File: src/rtl/dds_cmd_pkg.sv
// Shared definitions for the DDS command sequencer: opcode and mode
// encodings, FSM state encoding, acknowledge bytes and a one-hot helper.
package dds_cmd_pkg;

  typedef enum logic [2:0] {
    OP_FREQ0 = 3'd0,
    OP_FREQ1 = 3'd1,
    OP_FREQ2 = 3'd2,
    OP_FREQ3 = 3'd3,
    OP_PHASE = 3'd4,
    OP_AMP   = 3'd5,
    OP_WAVE  = 3'd6,
    OP_MODE  = 3'd7
  } opcode_e;

  typedef enum logic [2:0] {
    IDLE    = 3'd0,
    CHECK   = 3'd1,
    APPLY   = 3'd2,
    SEND    = 3'd3,
    WAIT_TX = 3'd4
  } state_e;

  localparam logic [3:0] MODE_A     = 4'b0001;
  localparam logic [3:0] MODE_B     = 4'b0010;
  localparam logic [3:0] RESET_MODE = MODE_A;

  localparam logic [7:0] ACK_OK  = 8'h01;
  localparam logic [7:0] ACK_ERR = 8'hFF;

  function automatic logic is_onehot4(input logic [3:0] v);
    return (v == 4'd1) || (v == 4'd2) || (v == 4'd4) || (v == 4'd8);
  endfunction

endpackage

File: src/rtl/dds_cmd_ctrl_if.sv
// Bundle of UART RX/TX handshake and DDS configuration signals around the
// command sequencer.
//   slave  : the sequencer (consumes RX byte / TX busy, drives everything else)
//   master : the surrounding UART/DDS side
interface dds_cmd_ctrl_if;
  logic [7:0]  rx_data_in;
  logic        rx_valid_in;
  logic        tx_busy_in;
  logic [7:0]  tx_data_out;
  logic        tx_start_out;
  logic [19:0] freq_word_out;
  logic [4:0]  phase_out;
  logic [3:0]  amp_out;
  logic [3:0]  wave_out;
  logic [3:0]  mode_out;
  logic        cfg_update_out;
  logic        ovf_out;
  logic        busy_out;

  modport slave (
    input  rx_data_in, rx_valid_in, tx_busy_in,
    output tx_data_out, tx_start_out, freq_word_out, phase_out, amp_out,
           wave_out, mode_out, cfg_update_out, ovf_out, busy_out
  );

  modport master (
    output rx_data_in, rx_valid_in, tx_busy_in,
    input  tx_data_out, tx_start_out, freq_word_out, phase_out, amp_out,
           wave_out, mode_out, cfg_update_out, ovf_out, busy_out
  );
endinterface

File: src/rtl/dds_cmd_check.sv
// Combinational command validator.
//   cmd    : command byte (opcode [7:5], payload [4:0])
//   mode   : current operating mode (value before any write by this command)
//   accept : 1 when the command may be committed
module dds_cmd_check
  import dds_cmd_pkg::*;
(
  input  logic [7:0] cmd,
  input  logic [3:0] mode,
  output logic       accept
);

  logic [4:0] p;
  assign p = cmd[4:0];

  always_comb begin
    accept = 1'b0;
    case (opcode_e'(cmd[7:5]))
      OP_FREQ0, OP_FREQ1, OP_FREQ2, OP_FREQ3: accept = (cmd != 8'h00);
      OP_PHASE: accept = 1'b1;
      OP_AMP: begin
        if (mode == MODE_A)      accept = (p >= 5'd1) && (p <= 5'd5);
        else if (mode == MODE_B) accept = (p >= 5'd1) && (p <= 5'd8);
        else                     accept = 1'b0;
      end
      OP_WAVE: accept = is_onehot4(p[3:0]);
      OP_MODE: accept = ((mode == MODE_A) || (mode == MODE_B)) && is_onehot4(p[3:0]);
      default: accept = 1'b0;
    endcase
  end

endmodule

File: src/rtl/dds_cmd_ctrl.sv
// DDS command sequencer: takes one UART byte at a time, validates it against
// the current mode, commits the payload to the matching DDS configuration
// register and returns a one-byte acknowledge over the UART TX handshake.
//   clk_in : system clock
//   rst_in : asynchronous active-high reset
//   bus    : RX byte/strobe, TX busy/data/start, DDS config outputs, status
module dds_cmd_ctrl
  import dds_cmd_pkg::*;
(
  input  logic           clk_in,
  input  logic           rst_in,
  dds_cmd_ctrl_if.slave  bus
);

  state_e      state, next_state;
  logic [7:0]  cmd_q;
  logic        accept, accept_q;
  logic [7:0]  tx_data_q;
  logic [19:0] freq_q;
  logic [4:0]  phase_q;
  logic [3:0]  amp_q;
  logic [3:0]  wave_q;
  logic [3:0]  mode_q;
  logic        cfg_update_q;
  logic        ovf_q;
  logic        seen_busy_q;
  logic        tx_start;

  dds_cmd_check u_check (
    .cmd    (cmd_q),
    .mode   (mode_q),
    .accept (accept)
  );

  always_ff @(posedge clk_in or posedge rst_in) begin
    if (rst_in) state <= IDLE;
    else        state <= next_state;
  end

  // tx_start is decoded from the state register so it drops immediately
  // when reset forces the FSM back to IDLE.
  always_comb begin
    next_state = state;
    tx_start   = 1'b0;
    case (state)
      IDLE:    if (bus.rx_valid_in) next_state = CHECK;
      CHECK:   next_state = APPLY;
      APPLY:   next_state = SEND;
      SEND: begin
        if (!bus.tx_busy_in) begin
          tx_start   = 1'b1;
          next_state = WAIT_TX;
        end
      end
      WAIT_TX: if (!bus.tx_busy_in && seen_busy_q) next_state = IDLE;
      default: next_state = IDLE;
    endcase
  end

  always_ff @(posedge clk_in or posedge rst_in) begin
    if (rst_in) begin
      cmd_q        <= '0;
      accept_q     <= 1'b0;
      tx_data_q    <= '0;
      freq_q       <= '0;
      phase_q      <= '0;
      amp_q        <= 4'd1;
      wave_q       <= 4'b0001;
      mode_q       <= RESET_MODE;
      cfg_update_q <= 1'b0;
      ovf_q        <= 1'b0;
      seen_busy_q  <= 1'b0;
    end else begin
      cfg_update_q <= 1'b0;

      if (bus.rx_valid_in) begin
        if (state == IDLE) cmd_q <= bus.rx_data_in;
        else               ovf_q <= 1'b1;
      end

      if (state == CHECK) begin
        accept_q  <= accept;
        tx_data_q <= accept ? ACK_OK : ACK_ERR;
      end

      if (state == APPLY && accept_q) begin
        cfg_update_q <= 1'b1;
        case (opcode_e'(cmd_q[7:5]))
          OP_FREQ0: freq_q[4:0]   <= cmd_q[4:0];
          OP_FREQ1: freq_q[9:5]   <= cmd_q[4:0];
          OP_FREQ2: freq_q[14:10] <= cmd_q[4:0];
          OP_FREQ3: freq_q[19:15] <= cmd_q[4:0];
          OP_PHASE: phase_q       <= cmd_q[4:0];
          OP_AMP:   amp_q         <= cmd_q[3:0];
          OP_WAVE:  wave_q        <= cmd_q[3:0];
          OP_MODE:  mode_q        <= cmd_q[3:0];
          default:  ;
        endcase
      end

      // Busy only counts once the TX has been started for this command.
      if (state == SEND)                          seen_busy_q <= 1'b0;
      else if (state == WAIT_TX && bus.tx_busy_in) seen_busy_q <= 1'b1;
    end
  end

  assign bus.tx_data_out    = tx_data_q;
  assign bus.tx_start_out   = tx_start;
  assign bus.freq_word_out  = freq_q;
  assign bus.phase_out      = phase_q;
  assign bus.amp_out        = amp_q;
  assign bus.wave_out       = wave_q;
  assign bus.mode_out       = mode_q;
  assign bus.cfg_update_out = cfg_update_q;
  assign bus.ovf_out        = ovf_q;
  assign bus.busy_out       = (state != IDLE);

endmodule

File: src/flat_wrapper.sv
// flat-port wrapper written by rule: the top's interface ports become plain ports
module dds_cmd_ctrl_flat import dds_cmd_pkg::*;
  (clk_in, rst_in, bus_rx_data_in, bus_rx_valid_in, bus_tx_busy_in, bus_tx_data_out, bus_tx_start_out, bus_freq_word_out, bus_phase_out, bus_amp_out, bus_wave_out, bus_mode_out, bus_cfg_update_out, bus_ovf_out, bus_busy_out);
  dds_cmd_ctrl_if bus_i ();
  input  logic clk_in;
  input  logic rst_in;
  input wire logic [$bits(bus_i.rx_data_in)-1:0] bus_rx_data_in;
  input wire logic [$bits(bus_i.rx_valid_in)-1:0] bus_rx_valid_in;
  input wire logic [$bits(bus_i.tx_busy_in)-1:0] bus_tx_busy_in;
  output wire logic [$bits(bus_i.tx_data_out)-1:0] bus_tx_data_out;
  output wire logic [$bits(bus_i.tx_start_out)-1:0] bus_tx_start_out;
  output wire logic [$bits(bus_i.freq_word_out)-1:0] bus_freq_word_out;
  output wire logic [$bits(bus_i.phase_out)-1:0] bus_phase_out;
  output wire logic [$bits(bus_i.amp_out)-1:0] bus_amp_out;
  output wire logic [$bits(bus_i.wave_out)-1:0] bus_wave_out;
  output wire logic [$bits(bus_i.mode_out)-1:0] bus_mode_out;
  output wire logic [$bits(bus_i.cfg_update_out)-1:0] bus_cfg_update_out;
  output wire logic [$bits(bus_i.ovf_out)-1:0] bus_ovf_out;
  output wire logic [$bits(bus_i.busy_out)-1:0] bus_busy_out;
  assign bus_i.rx_data_in = bus_rx_data_in;
  assign bus_i.rx_valid_in = bus_rx_valid_in;
  assign bus_i.tx_busy_in = bus_tx_busy_in;
  assign bus_tx_data_out = bus_i.tx_data_out;
  assign bus_tx_start_out = bus_i.tx_start_out;
  assign bus_freq_word_out = bus_i.freq_word_out;
  assign bus_phase_out = bus_i.phase_out;
  assign bus_amp_out = bus_i.amp_out;
  assign bus_wave_out = bus_i.wave_out;
  assign bus_mode_out = bus_i.mode_out;
  assign bus_cfg_update_out = bus_i.cfg_update_out;
  assign bus_ovf_out = bus_i.ovf_out;
  assign bus_busy_out = bus_i.busy_out;
  dds_cmd_ctrl u_core (.clk_in(clk_in), .rst_in(rst_in), .bus(bus_i));
endmodule
File: config.mk
export PLATFORM = ihp-sg13g2
export DESIGN_NAME = dds_cmd_ctrl_flat
export DESIGN_NICKNAME = d
export VERILOG_FILES = /design/src/rtl/dds_cmd_pkg.sv /design/src/rtl/dds_cmd_ctrl_if.sv /design/src/rtl/dds_cmd_check.sv /design/src/rtl/dds_cmd_ctrl.sv /design/src/flat_wrapper.sv
export SDC_FILE = /design/constraint.sdc
export NUM_CORES = 1
export LEC_CHECK = 0
export ABC_AREA = 0
export BUFFER_PORTS_ARGS = -buffer_cell sg13g2_buf_1
export CAP_MARGIN = 20
export CORE_MARGIN = 20
export CORE_UTILIZATION = 49
export CTS_BUF_LIST = sg13g2_buf_2 sg13g2_buf_4 sg13g2_buf_8
export DETAILED_ROUTE_END_ITERATION = 10
export PLACE_DENSITY = 0.79
export SYNTH_ARGS = -nofsm -noshare
export SYNTH_HDL_FRONTEND = slang
export SYNTH_HIERARCHICAL = 1
export SYNTH_SLANG_ARGS = --single-unit
File: constraint.sdc
create_clock -name clk_in -period 1.3 [get_ports clk_in]
set_input_delay 0.065 -clock clk_in [delete_from_list [all_inputs] [get_ports clk_in]]
set_output_delay 0.065 -clock clk_in [all_outputs]
set_load 0.05 [all_outputs]
=== Yosys cells after proc, flatten, opt, wreduce, memory -nomap -nowiden ===
Index checks and enable logic that the tools add are counted.

* Register bits after elaboration: 60
* Output and inout bits: 49

* Order comparisons: 3
* Equality and inequality tests: 20
* Multiplexer cells: 13
* Bitwise logic cells: 1
* Reduce and logical (&&, ||, !) cells: 28

{| class="wikitable"
|+ Operator list
! cell !! number
|-
| AND reduction 2 bit || 10
|-
| equality test 3 bit (second input constant) || 5
|-
| case mux 3 bit (5 select lines) || 1
|-
| equality test 3 x 2 -> 1 bit (second input constant) || 4
|-
| 2-to-1 mux 3 bit || 3
|-
| equality test 4 x 1 -> 1 bit (second input constant) || 2
|-
| equality test 4 x 2 -> 1 bit (second input constant) || 2
|-
| 2-to-1 mux 8 bit || 1
|-
| nonzero test 8 bit || 1
|-
| 2-to-1 mux 1 bit || 7
|-
| equality test 3 x 1 -> 1 bit (second input constant) || 2
|-
| logical AND 1 bit || 6
|-
| logical NOT 3 bit || 2
|-
| >= comparator 5 x 1 -> 1 bit (second input constant) || 1
|-
| less-or-equal comparator 5 x 3 -> 1 bit (second input constant) || 1
|-
| less-or-equal comparator 5 x 4 -> 1 bit (second input constant) || 1
|-
| case mux 1 bit (5 select lines) || 1
|-
| equality test 4 x 3 -> 1 bit (second input constant) || 1
|-
| equality test 4 bit (second input constant) || 1
|-
| logical OR 1 bit || 4
|-
| inequality test 2 bit (second input constant) || 2
|-
| OR reduction 4 bit || 1
|-
| AND reduction 3 bit || 1
|-
| nonzero test 3 bit || 1
|-
| other kinds (4) || 4
|}

=== Depth between registers and ports, before layout ===
* Depth in word-level cells: 7
* Depth in mapped cells: 7
* Depth with buffers taken out: 7

=== Cells and area by module ===
Netlist, hierarchy kept.

{| class="wikitable"
|+ By module, submodules not included
! module !! instances !! cells an instance !! area an instance (um^2) !! seq. area each (um^2)
|-
| dds_cmd_ctrl || 1 || 161 || 4118.7 || 2645.4
|-
| dds_cmd_check || 1 || 23 || 241.3 || 0.0
|}

=== Least setup slack after synthesis ===
Ideal clock, no wire load.

* Path type: register to register
* From: register u_core.mode_q[1] (netlist: u_core/bus.mode_out[1])
* To: register u_core.tx_data_q[6] (netlist: u_core/bus.tx_data_out[6])
* Setup time: 0.124 ns
* Arrival: 1.063 ns
* Slack: 0.113 ns
* Cell stages (with the launch flop): 7
* Cell sequence: dfrbpq_1 nor2b_2 and4_1 a22oi_1 a221oi_1 inv_1 mux2_1

* Word-level cells in the longest chain between the ends: 5
* Elaborated cells between the ends (all ways): 8
* Classes of those cells: eq/ne: 2; mux: 4; reduce/logical: 2

{| class="wikitable"
|+ RTL lines
! what !! line !! RTL
|-
| start, declared || dds_cmd_ctrl.sv:23 || <nowiki>logic [3:0] mode_q;</nowiki>
|-
| start signal, assigned || dds_cmd_ctrl.sv:96 || <nowiki>OP_MODE: mode_q <= cmd_q[3:0];</nowiki>
|-
| equality test 4 x 2 -> 1 bit or equality test 4 x 1 -> 1 bit (tied branches) || dds_cmd_check.sv:23, dds_cmd_check.sv:27, dds_cmd_check.sv:22 ||
|-
| 2-to-1 mux 1 bit or logical OR 1 bit (tied branches) || dds_cmd_check.sv:23, dds_cmd_check.sv:27 ||
|-
| 2-to-1 mux 1 bit or logical AND 1 bit (tied branches) || dds_cmd_check.sv:22, dds_cmd_check.sv:27 ||
|-
| case mux 1 bit (5 select lines) (*) || dds_cmd_check.sv:18 || <nowiki>case (opcode_e'(cmd[7:5]))</nowiki>
|-
| via u_core.accept || dds_cmd_ctrl.sv:17 || <nowiki>logic accept, accept_q;</nowiki>
|-
| 2-to-1 mux 8 bit (*) || dds_cmd_ctrl.sv:83 || <nowiki>tx_data_q <= accept ? ACK_OK : ACK_ERR;</nowiki>
|-
| end signal, assigned || dds_cmd_ctrl.sv:83 ||
|-
| end, declared || dds_cmd_ctrl.sv:18 || <nowiki>logic [7:0] tx_data_q;</nowiki>
|}

The timed path passes the listed nets; every way through them passes the cells marked *.
A chain may end at the register's enable or synchronous reset.

=== Worst setup path after layout ===
* From: register u_core.state[0]
* To: register u_core.freq_q[15] (netlist: u_core/bus.freq_word_out[15])

* Word-level cells in the longest chain between the ends: 3

{| class="wikitable"
|+ RTL lines
! what !! line !! RTL
|-
| start, declared || dds_cmd_ctrl.sv:15 || <nowiki>state_e state, next_state;</nowiki>
|-
| start signal, assigned || dds_cmd_ctrl.sv:37 || <nowiki>else state <= next_state;</nowiki>
|-
| equality test 3 x 2 -> 1 bit || dds_cmd_ctrl.sv:86 || <nowiki>if (state == APPLY && accept_q) begin</nowiki>
|-
| logical AND 1 bit || dds_cmd_ctrl.sv:86 ||
|-
| AND reduction 2 bit (no line) || -- ||
|-
| end signal, assigned || dds_cmd_ctrl.sv:92 || <nowiki>OP_FREQ3: freq_q[19:15] <= cmd_q[4:0];</nowiki>
|-
| end, declared || dds_cmd_ctrl.sv:19 || <nowiki>logic [19:0] freq_q;</nowiki>
|}

No other way between the ends.

==> impl_metrics.ini <==
[run_status]
status = finished, final reports clean

[power]
ir_drop_v = 0.0101
power_leakage_uw = 0.247
power_density_mw_per_mm2 = 1360

[routing]
wl_per_cell_um = 27.5
route.detailed.drc = 0
wirelength_mm = 7.35
drt-pass1-iter-count = 4
ant_nets = 0
drtIter0Drc = 40
vias = 1482
via_per_inst = 5.55

[global_routing]
grt_max_degree = 9
first_global_vias = 1597
grt_pass1_wl_mm = 11.4
grt_usage_pct = 5.93
overflow = 0
antenna_found_initial = 0

[critical_path]
crit_start = u_core/state[0]
critical_path_class = flop to flop
crit_fanout = 7
required_ps = 1420
worstPathArrival_ps = 1270
cp-start-kind = flop
end_kind = flop
reg2reg_from = u_core/state[0]

[timing]
hold_viol_final = 0
fin_crit_sh_pct = 88.5
relSlewSlack_pct = 86.0
drv_fanout = 0
period_minus_slack_ps = 1150
final_max_slew_viol_count = 0
clock_skew_ps = 4.27
setup_viol = 0
tns_ps = 0
fin_ws_ps = 150
tightestPinTransition_ps = 351
rsz0062_at_grt = false
timing.fmax_mhz = 870

[layout]
final_nets = 279
diodes = 0
area_delta_synth_final_pct = 15.1
drive_gt1_share_pct = 8.61

[place]
portBuffers = 60
dp_hpwl_mm = 5.82
dp_worst_setup_slack_ps = 162
gp_congestion = 0.506

[yosys]
synthCells = 184
yosysSeqAreaShare_pct = 60.7
yosys_warnings = 5
synth_top_area_cell = dfrbpq_1
yosysUniqueCellTypes = 28
synth.most_common_cell = dfrbpq_1
synthesis.nets = 196
synthTopCellsByArea = dfrbpq_1 61%, mux2_1 20%, nor4_2 3.0%
synth_top_area_share_pct = 60.7
ys.flop_type = dfrbpq_1
synth_area_mm2 = 0.00436
syn_avg_cell_area_um2 = 23.7
ys_seq_elements = 54
synth_common_cells = 54 x dfrbpq_1, 47 x mux2_1, 10 x inv_1, 9 x buf_1, 9 x nor2_1

[floorplan]
die_x_um = 134
dieHeight_um = 134
std_cell_rows = 24
taps = 0
top_level_ports = 61
core_mm2 = 0.00853
die_area_mm2 = 0.0180
start_util_pct = 51.1

[run]
max_cap_viol_count = 0

[clock_network]
clkSlewWorstSetupHoldPaths_ps = 50
clk_latency_ps = 230
cts.sinks = 54
cts-htree-levels = 3
cts_setup_buffers = 0
cts_tree = done
cts_inserted_buffers = 9
cts_hold_buf = 0
cts_resized = 0
clk_root_buffer_cell = buf_4
clock_path_buffers = 2

[min_path]
hp-class = primary input to flop
hp-start = bus_rx_data_in[6]
## where the power goes
part	switching (µW)	internal [µW]	total, µW
Combinational	1770	891	2660
Clock	338	260	598
Sequential	317	3240	3550
Total	2420	4390	6810
## worst max-delay path, cell delays in order, from the launching register on
cell	delay, ps
dfrbpq_1	190
nand2b_1	260
nor4_2	360
mux2_1	230
## logic make-up after synthesis
group                  synth area share, %
flip-flops                            60.7
multiplexers                          20.0
AND/OR/NAND/NOR                       11.8
buffers and inverters                 4.62
AO/OA/AOI/OAI                         2.58
XOR/XNOR                             0.333
## area by class of cell
class                           count  area (µm²)
Inverter                           10        54.4
Multi-Input combinational cell    106        1510
Timing Repair Buffer               86         664
Sequential cell                    54        2650
Fill cell                         438        3520
Clock buffer                        9         131
Clock inverter                      2        10.9
## placed cells by master, fill, tap and decap left out
cell	n
inv_1	12
nor4_1	1
nor2b_2	1
and4_1	1
nor2b_1	6
nand3b_1	2
buf_4	9
nor4_2	6
xor2_1	1
nand2b_2	1
nand4_1	2
nor2_1	9
nand2_1	4
a22oi_1	2
buf_2	3
mux2_1	47
a21o_1	2
dlygate4sd3_1	2
nor3_2	1
or2_1	1
nand2b_1	8
buf_8	1
and2_1	2
buf_1	80
nor3_1	2
mux2_2	1
a221oi_1	2
dfrbpq_1	54
a21oi_1	2
o21ai_1	2
## final timing paths
path,slack (ps),to,depth (start not counted)
worst max register to register,150,u_core/bus.freq_word_out[15],3
min in group asynchronous,210,u_core/bus.freq_word_out[19],2
worst min register to register,280,u_core/bus.ovf_out,1
max in group asynchronous,770,u_core/cmd_q[1],4
worst min-delay path,20,u_core/cmd_q[6],2
worst max-delay path,150,u_core/bus.freq_word_out[15],3
## sequential cells by signal, summed over array words and instances (netlist names)
register / flops
u_core/accept_q: 1
u_core/bus.amp_out: 4
u_core/bus.cfg_update_out: 1
u_core/bus.freq_word_out: 20
u_core/bus.mode_out: 4
u_core/bus.ovf_out: 1
u_core/bus.phase_out: 5
u_core/bus.tx_data_out: 2
u_core/bus.wave_out: 4
u_core/cmd_q: 8
u_core/seen_busy_q: 1
u_core/state: 3
## layer usage
layer,vias up,wire (µm),track usage [%]
Metal1,847,-,-
Metal3,6,3290,9.22
Metal2,629,4030,15.2
Metal5,-,0,0
Metal4,0,24,0
## through the flow
| step | power (µW) | instances | hold slack (ps) | instance area [µm²] | util [%] |
|---|---|---|---|---|---|
| 4_1_cts | 6890 | 265 | 5.33 | 4990 | 58.4 |
| 5_1_grt | 7160 | 267 | 1.02 | 5020 | 58.8 |
| 2_1_floorplan | 5700 | 184 | 190 | 4360 | - |
| 3_5_place_dp | 6300 | 254 | 256 | 4840 | 56.8 |
| 3_3_place_gp | 6240 | 254 | 255 | 4840 | 56.8 |
| 6_report | 6810 | 267 | 16.5 | 5020 | 58.8 |
(Power assumes the default switching activity.)
